--- config.mk ---
export PLATFORM = asap7
export DESIGN_NAME = piso_bit_streamer_flat
export DESIGN_NICKNAME = d
export VERILOG_FILES = /design/src/rtl/piso_bit_streamer_if.sv /design/src/rtl/piso_bit_streamer.sv /design/src/flat_wrapper.sv
export SDC_FILE = /design/constraint.sdc
export NUM_CORES = 1
export LEC_CHECK = 0
export BUFFER_PORTS_ARGS = -buffer_cell BUFx4_ASAP7_75t_R
export CAP_MARGIN = 20
export CORE_MARGIN = 1
export CORE_UTILIZATION = 48
export CORNER = WC
export DETAILED_ROUTE_END_ITERATION = 16
export PLACE_DENSITY = 0.76
export SLEW_MARGIN = 5
export SYNTH_ARGS = -nofsm -noshare
export SYNTH_HDL_FRONTEND = slang
export SYNTH_SLANG_ARGS = --single-unit
--- constraint.sdc ---
# times in ps, capacitances in fF
create_clock -name clk -period 340 [get_ports clk]
set_input_delay 68 -clock clk [delete_from_list [all_inputs] [get_ports clk]]
set_output_delay 68 -clock clk [all_outputs]
set_load 2 [all_outputs]
--- src/rtl/piso_bit_streamer_if.sv ---
// Word-in / bit-out handshake bundle for piso_bit_streamer.
// master = word producer and bit consumer side; slave = the streamer itself.
interface piso_bit_streamer_if #(
  parameter int WIDTH = 16
) ();
  logic [WIDTH-1:0]         in_data;
  logic                     in_valid;
  logic                     in_ready;
  logic                     bit_out;
  logic                     bit_valid;
  logic                     bit_last;
  logic                     bit_ready;
  logic [$clog2(WIDTH)-1:0] bit_index;
  logic                     busy;

  modport master (
    output in_data, in_valid, bit_ready,
    input  in_ready, bit_out, bit_valid, bit_last, bit_index, busy
  );

  modport slave (
    input  in_data, in_valid, bit_ready,
    output in_ready, bit_out, bit_valid, bit_last, bit_index, busy
  );
endinterface

--- src/rtl/piso_bit_streamer.sv ---
// Parallel-in serial-out streamer: one WIDTH-bit word in, one bit per accepted cycle out.
// All outputs are flops; WIDTH must match the interface instance's WIDTH.
module piso_bit_streamer #(
  parameter int WIDTH     = 16,
  parameter bit MSB_FIRST = 1'b0
) (
  input  logic               clk,
  input  logic               rst,
  input  logic               srst,
  piso_bit_streamer_if.slave io
);
  localparam int              IDX_W    = $clog2(WIDTH);
  localparam logic [IDX_W-1:0] LAST_IDX = IDX_W'(WIDTH - 1);

  typedef enum logic {IDLE, SHIFT} state_t;

  state_t           state_q, state_d;
  logic [WIDTH-1:0] shreg_q, shreg_d;
  logic [IDX_W-1:0] idx_q, idx_d;
  logic             in_ready_q, in_ready_d;
  logic             bit_valid_q, bit_valid_d;
  logic             busy_q, busy_d;
  logic             bit_last_q, bit_last_d;
  logic             bit_out_q, bit_out_d;

  always_comb begin
    state_d = state_q;
    shreg_d = shreg_q;
    idx_d   = idx_q;

    case (state_q)
      IDLE: begin
        if (io.in_valid) begin
          shreg_d = io.in_data;
          idx_d   = '0;
          state_d = SHIFT;
        end
      end
      SHIFT: begin
        if (io.bit_ready) begin
          shreg_d = MSB_FIRST ? {shreg_q[WIDTH-2:0], 1'b0} : {1'b0, shreg_q[WIDTH-1:1]};
          if (idx_q == LAST_IDX) begin
            idx_d   = '0;
            state_d = IDLE;
          end else begin
            idx_d = idx_q + 1'b1;
          end
        end
      end
      default: state_d = IDLE;
    endcase

    // A clear discards any partial word and overrides a same-cycle load or last transfer.
    if (rst || srst) begin
      state_d = IDLE;
      shreg_d = '0;
      idx_d   = '0;
    end

    // Outputs are decoded from next state so they come straight out of flops.
    in_ready_d  = (state_d == IDLE);
    bit_valid_d = (state_d == SHIFT);
    busy_d      = (state_d == SHIFT);
    bit_last_d  = (state_d == SHIFT) && (idx_d == LAST_IDX);
    bit_out_d   = (state_d == SHIFT) && (MSB_FIRST ? shreg_d[WIDTH-1] : shreg_d[0]);
  end

  always_ff @(posedge clk) begin
    state_q     <= state_d;
    shreg_q     <= shreg_d;
    idx_q       <= idx_d;
    in_ready_q  <= in_ready_d;
    bit_valid_q <= bit_valid_d;
    busy_q      <= busy_d;
    bit_last_q  <= bit_last_d;
    bit_out_q   <= bit_out_d;
  end

  assign io.in_ready  = in_ready_q;
  assign io.bit_valid = bit_valid_q;
  assign io.busy      = busy_q;
  assign io.bit_last  = bit_last_q;
  assign io.bit_out   = bit_out_q;
  assign io.bit_index = idx_q;
endmodule

--- src/flat_wrapper.sv ---
// flat-port wrapper written by rule: the top's interface ports become plain ports
module piso_bit_streamer_flat 
#(
  parameter int WIDTH     = 16,
  parameter bit MSB_FIRST = 1'b0
)
  (clk, rst, srst, io_in_data, io_in_valid, io_bit_ready, io_in_ready, io_bit_out, io_bit_valid, io_bit_last, io_bit_index, io_busy);
  piso_bit_streamer_if #(.WIDTH(WIDTH)) io_i ();
  input  logic clk;
  input  logic rst;
  input  logic srst;
  input wire logic [$bits(io_i.in_data)-1:0] io_in_data;
  input wire logic [$bits(io_i.in_valid)-1:0] io_in_valid;
  input wire logic [$bits(io_i.bit_ready)-1:0] io_bit_ready;
  output wire logic [$bits(io_i.in_ready)-1:0] io_in_ready;
  output wire logic [$bits(io_i.bit_out)-1:0] io_bit_out;
  output wire logic [$bits(io_i.bit_valid)-1:0] io_bit_valid;
  output wire logic [$bits(io_i.bit_last)-1:0] io_bit_last;
  output wire logic [$bits(io_i.bit_index)-1:0] io_bit_index;
  output wire logic [$bits(io_i.busy)-1:0] io_busy;
  assign io_i.in_data = io_in_data;
  assign io_i.in_valid = io_in_valid;
  assign io_i.bit_ready = io_bit_ready;
  assign io_in_ready = io_i.in_ready;
  assign io_bit_out = io_i.bit_out;
  assign io_bit_valid = io_i.bit_valid;
  assign io_bit_last = io_i.bit_last;
  assign io_bit_index = io_i.bit_index;
  assign io_busy = io_i.busy;
  piso_bit_streamer #(.WIDTH(WIDTH), .MSB_FIRST(MSB_FIRST)) u_core (.clk(clk), .rst(rst), .srst(srst), .io(io_i));
endmodule
==> results of run 1 <==
-- worst max-delay path by stage --
stage	startpoint	end	slack, ps	depth (start not counted)
2_1_floorplan	u_core.state_q$_DFF_P_	u_core.io.bit_last$_DFF_P_	3	5
3_3_place_gp	io_in_valid	u_core.shreg_q[15]$_SDFFE_PP0P_	23	6
3_5_place_dp	u_core.state_q$_DFF_P_	u_core.io.bit_last$_DFF_P_	18	4
4_1_cts	u_core.state_q$_DFF_P_	u_core.io.bit_last$_DFF_P_	0.06	5
5_1_grt	u_core.state_q$_DFF_P_	io_busy	-3	3
6_report	u_core.state_q$_DFF_P_	u_core.io.bit_last$_DFF_P_	4	5
-- flip-flops by register name, indices dropped and copies added (netlist names) --
name and count:
u_core.state_q 1, u_core.io.bit_last 1, u_core.io.in_ready 1, u_core.io.bit_out 1, u_core.io.bit_index 4, u_core.shreg_q 16
-- metrics by stage --
stage / setup slack (ps) / util [%] / setup TNS [ps] / instance area, um^2 / hold WS, ps
floorplan: 3.20 / - / 0 / 16.7 / 85.8
global placement: 23.2 / 62.6 / 0 / 20.7 / 88.6
detailed placement: 17.6 / 62.6 / 0 / 20.7 / 89.6
CTS: 0.0622 / 64.3 / 0 / 21.3 / 41.7
global route: -2.94 / 65.0 / -8.76 / 21.5 / 39.3
finish: 4.06 / 65.0 / 0 / 21.5 / 41.8
-- per-layer routing --
metal | track usage (%) | vias up | share of wire (%)
M7 | 0 | - | 0
M6 | 0 | 0 | 0
M5 | 2.16 | 0 | 3.6
M4 | 2.50 | 15 | 8.9
M3 | 12.2 | 68 | 45
M2 | 15.0 | 632 | 42
M1 | - | 517 | -
-- critical path, cell delays in order, from the launching register on --
cell,delay [ps]
DFFHQNx1,96
BUFx2,38
BUFx2,36
OR3x1,35
AND4x2,58
AND5x2,58
-- placed cells by master (no fill, tap or decap), drive strengths merged --
master | Yosys | final
AND4 | 2 | 2
AO32 | 15 | 15
AND5 | 1 | 1
NAND2 | 3 | 3
AND2 | 1 | 1
OA21 | 18 | 18
NOR2 | 19 | 19
AND3 | 2 | 2
AO21 | 2 | 2
AOI211 | 2 | 2
OR2 | 1 | 1
DFFHQN | 24 | 24
XNOR2 | 1 | 1
INV | 26 | 26
OR3 | 2 | 2
BUF | 9 | 47
OR5 | 1 | 1
AOI21 | 1 | 1
OAI21 | 1 | 1
-- area by class of cell --
| type | count | share of cell area [%] |
|---|---|---|
| Clock buffer | 3 | 1.02 |
| Inverter | 26 | 5.43 |
| Multi-Input combinational cell | 72 | 35.7 |
| Sequential cell | 24 | 32.6 |
| Tap cell | 42 | 5.70 |
| Timing Repair Buffer | 44 | 19.6 |
-- power by group --
group / internal [mW] / total, mW / switching, mW
Clock: 0.00718 / 0.0253 / 0.0181
Sequential: 0.0676 / 0.0688 / 0.00117
Combinational: 0.0116 / 0.0210 / 0.00922
-- Yosys cell counts --
| library cell | n |
|---|---|
| AND2x2 | 1 |
| AND3x1 | 2 |
| AND4x2 | 2 |
| AND5x2 | 1 |
| AO21x1 | 2 |
| AO32x1 | 15 |
| AOI211x1 | 2 |
| AOI21x1 | 1 |
| BUFx2 | 5 |
| BUFx3 | 1 |
| BUFx6f | 3 |
| DFFHQNx1 | 24 |
| INVx1 | 24 |
| INVx2 | 2 |
| NAND2x1 | 3 |
| NOR2x1 | 19 |
| OA21x2 | 18 |
| OAI21x1 | 1 |
| OR2x2 | 1 |
| OR3x1 | 2 |
| OR5x1 | 1 |
| XNOR2x1 | 1 |
-- kinds of logic after synthesis --
family / Yosys count
AND/OR/NAND/NOR: 32
AO/OA/AOI/OAI: 39
flip-flops: 24
XOR/XNOR: 1
buffers and inverters: 35
-- what timing repair did --
item                       in CTS  in global routing
pin swaps                       0                  1
setup buffers                   4                  2
setup endpoints to repair       2                 11
gates resized for setup         3                  3
==> impl_metrics.toml, run 1 <==
[global_routing]
track_usage_pct = 6.49
grt_max_degree = 13
grt_pass1_vias = 1239
overflow = 0
grt_pass1_wl_um = 518

[synthesis]
synthSimpleGateAreaFrac_pct = 18.5
synthDistinctLibCells = 22
synth_nets = 152
synth_seq_cells = 24
synth-seq-area-share_pct = 42.0
synth_compound_area_share_pct = 26.1
synth_top_area_share_pct = 42.0
yosys.area_share.adder_pct = 0
syn_area_per_cell_um2 = 0.127
synthesis.area_um2 = 16.7
synth_xor_xnor_area_share_pct = 1.05
yosys-top-cells-area = "DFFHQNx1 (42%), OA21x2 (11%), AO32x1 (10%)"
syn_inst = 131
synth_comb_area_leader = "compound AO/OA/AOI/OAI gates"
yosysTopAreaCell = "DFFHQNx1"
yosysWarnings = 1

[floorplan]
core_um2 = 33.1
initial_core_util_pct = 50.4
dieWidth_um = 7.89
num_rows = 21
die_h_um = 7.89
ios = 30
die-area_um2 = 62.3

[clock_network]
cts_tree = "done"
path_clk_slew_ps = 57
htreeDepth = 1
cts_buffer_depth = 2
clock_latency_ps = 70
cts.sinks = 24
cts_buffers = 3
root_buffer = "BUFx2"
holdBufCountCts = 0

[timing]
hold_viol = 0
max_freq_ghz = 2.98
fin_crit_sh_pct = 98.8
skew_ps = 6.23
rsz0062_at_grt = "true"
relSlewSlack_pct = 81.1
slew_viol_final = 0
finalSetupViolCount = 0
fin_crit_ps = 336
tightest_slew_ps = 60.6

[outcome]
status = "finished, final reports clean"

[placement]
hpwl_um = 233
dp.cells = 202
numPortBuffers = 29
gp_congestion = 0.485

[drt]
dr_wl_m4_um = 27
drt_wl_total_um = 303
drc = 0
via_count = 1232
viasPerCell = 5.84
ant_nets = 0
wire_per_inst_um = 1.44
dr.pass1.iters = 4
wl_m2_um = 128
wl_m3_um = 137
drtIter0Drc = 39

[setup_path]
r2r_end = "u_core.io.bit_last$_DFF_P_"
cp-start-kind = "flip-flop"
reg2reg_depth = 5
critPathKind = "flip-flop to flip-flop"
r2r_slack_ps = 4
path_max_fanout = 4
r2r_start = "u_core.state_q$_DFF_P_"
end_kind = "flip-flop"
worstPathArrival_ps = 391
worstPathRequired_ps = 395

[layout]
final_cells = 211
antennaDiodeCount = 0
syn_to_final_growth_pct = 29.0
seqCellArea_um2 = 7.00
drive_above_1_share_pct = 42.6
final_nets = 192
multiInputGateArea_um2 = 7.67
fill_cells = 194

[power]
power.total_mw = 0.115
p_leak_nw = 283
powerDensity_mw_per_mm2 = 5360
ir_drop_uv = 3760

[worst_hold_path]
hold-path-cell-count = 3
min_from = "srst"
hold_class = "primary input to flip-flop"
hold_end = "u_core.io.bit_index[2]$_DFF_P_"

[flow_run]
drv_cap = 0
(Power assumes the default switching activity.)
==> inputs of run 2 (changes only) <==
CTS_BUF_LIST = BUFx8_ASAP7_75t_R BUFx16f_ASAP7_75t_R   (was default)
==> run 2 against run 1 <==
Compared with the run above:
- sequential power is 0.9% higher
- fmax is 0.94% higher
- clock power is 67% higher
- sequential share of layout area is 0.089 points higher
- global-route usage hardly changed
- cell count is 1.9% lower
- die area stayed put
- critical endpoint is now io_busy
- largest cell class unchanged
==> impl_metrics.toml, run 2 (same netlist as run 1, synthesis figures left out) <==
[layout]
seqCellArea_um2 = 7.00
top_register = "u_core.shreg_q"
final_cells = 207
largest_reg_flops = 16
layout_commonest_cell = "BUFx4"
syn_to_final_growth_pct = 28.6
final_nets = 188
drive_above_1_share_pct = 41.2
fill_cells = 196
multiInputGateArea_um2 = 7.67
final_cell_mix = "BUFx4 (29), INVx1 (24), DFFHQNx1 (24), NOR2x1 (19), OA21x2 (18)"
antennaDiodeCount = 0

[clock_network]
htreeDepth = 1
root_buffer = "BUFx8"
cts_tree = "done"
clock_latency_ps = 63
cts_buffer_depth = 2
path_clk_slew_ps = 24
cts.sinks = 24
cts_buffers = 3

[timing]
hold_viol = 0
relSlewSlack_pct = 81.0
rsz0062_at_grt = "false"
max_freq_ghz = 3.00
slew_viol_final = 0
fin_crit_sh_pct = 97.9
fin_crit_ps = 333
tightest_slew_ps = 60.7
fin_tns_setup_ps = 0
skew_ps = 2.19
setup_slack_ps = 7.20
whs_ps = 56.7
finalSetupViolCount = 0

[floorplan]
initial_core_util_pct = 50.4
die_h_um = 7.89
num_rows = 21
core_um2 = 33.1
dieWidth_um = 7.89
die-area_um2 = 62.3
ios = 30

[drt]
drc = 0
dr.pass1.iters = 4
wire_per_inst_um = 1.47
drt_wl_total_um = 304
drtIter0Drc = 53
via_count = 1231
ant_nets = 0
viasPerCell = 5.95

[worst_hold_path]
hold_class = "primary input to flip-flop"

[setup_path]
worstPathArrival_ps = 265
critPathKind = "flip-flop to primary output"
end_kind = "primary output"
path_max_fanout = 17
worstPathRequired_ps = 272
cp-start-kind = "flip-flop"

[global_routing]
grt_max_degree = 18
overflow = 0
grt_pass1_vias = 1217
track_usage_pct = 6.52
grt_pass1_wl_um = 514

[power]
ir_drop_uv = 4200
p_leak_nw = 281
power.total_mw = 0.132
powerDensity_mw_per_mm2 = 6150

[placement]
numPortBuffers = 29
dp.cells = 202
dp_worst_setup_slack_ps = 17.6
hpwl_um = 233
gp_congestion = 0.485

[outcome]
status = "finished, final reports clean"

[flow_run]
drv_cap = 0
==> run 2: changes by cell type in the layout (fill, tap and decap cells not counted), sizes merged <==
cell and delta:
BUF -4
==> run 2: layer usage <==
layer  part of all wire, %  wire length, um  global-route usage, %  vias to the layer above
M1                       -                -                      -                      509
M6                       0                0                      0                        0
M3                      45              136                   12.3                       75
M4                      10               31                   2.50                       15
M5                     3.9               12                   2.38                        0
M7                       0                0                      0                        -
M2                      41              124                   14.9                      632
==> run 2: worst paths after layout <==
path / from / end / slack [ps] / cells after the start
setup / recovery: u_core.state_q$_DFF_P_ / io_busy / 7 / 3
hold / removal: srst / u_core.io.bit_index[2]$_DFF_P_ / 57 / 3
setup reg to reg: u_core.state_q$_DFF_P_ / u_core.shreg_q[15]$_SDFFE_PP0P_ / 10 / 6
hold reg to reg: u_core.shreg_q[0]$_DFF_P_ / u_core.io.bit_out$_DFF_P_ / 89 / 1
==> run 2: layout make-up <==
| class | count | share of cell area, % |
|---|---|---|
| clock buffers | 3 | 2.45 |
| multi-input cells | 72 | 35.8 |
| repair buffers | 40 | 18.0 |
| well taps | 42 | 5.71 |
| inverters | 26 | 5.44 |
| flip-flops and latches | 24 | 32.7 |
==> run 2: worst max-delay path, stage by stage (launching register included) <==
cell and delay, ps:
DFFHQNx1 87, INVx2 30, BUFx6f 40, BUFx4 42
==> run 2: repair_timing <==
item,4_1_cts,5_1_grt
setup endpoints to repair,2,3
pin swaps,0,1
setup buffers,1,1
gates resized for setup,2,1
hold buffers,0,0
==> run 2: metrics by stage <==
step | cell area (um^2) | utilization [%]
after floorplan | 16.7 | -
after global placement | 20.7 | 62.6
final | 21.4 | 64.8
after global routing | 21.4 | 64.8
after CTS | 21.3 | 64.5
after detailed placement | 20.7 | 62.6
==> run 2: power breakdown <==
| part | internal [mW] | total (mW) | switching, mW |
|---|---|---|---|
| Clock | 0.0236 | 0.0422 | 0.0186 |
| Combinational | 0.0109 | 0.0201 | 0.00904 |
| Sequential | 0.0682 | 0.0694 | 0.00117 |
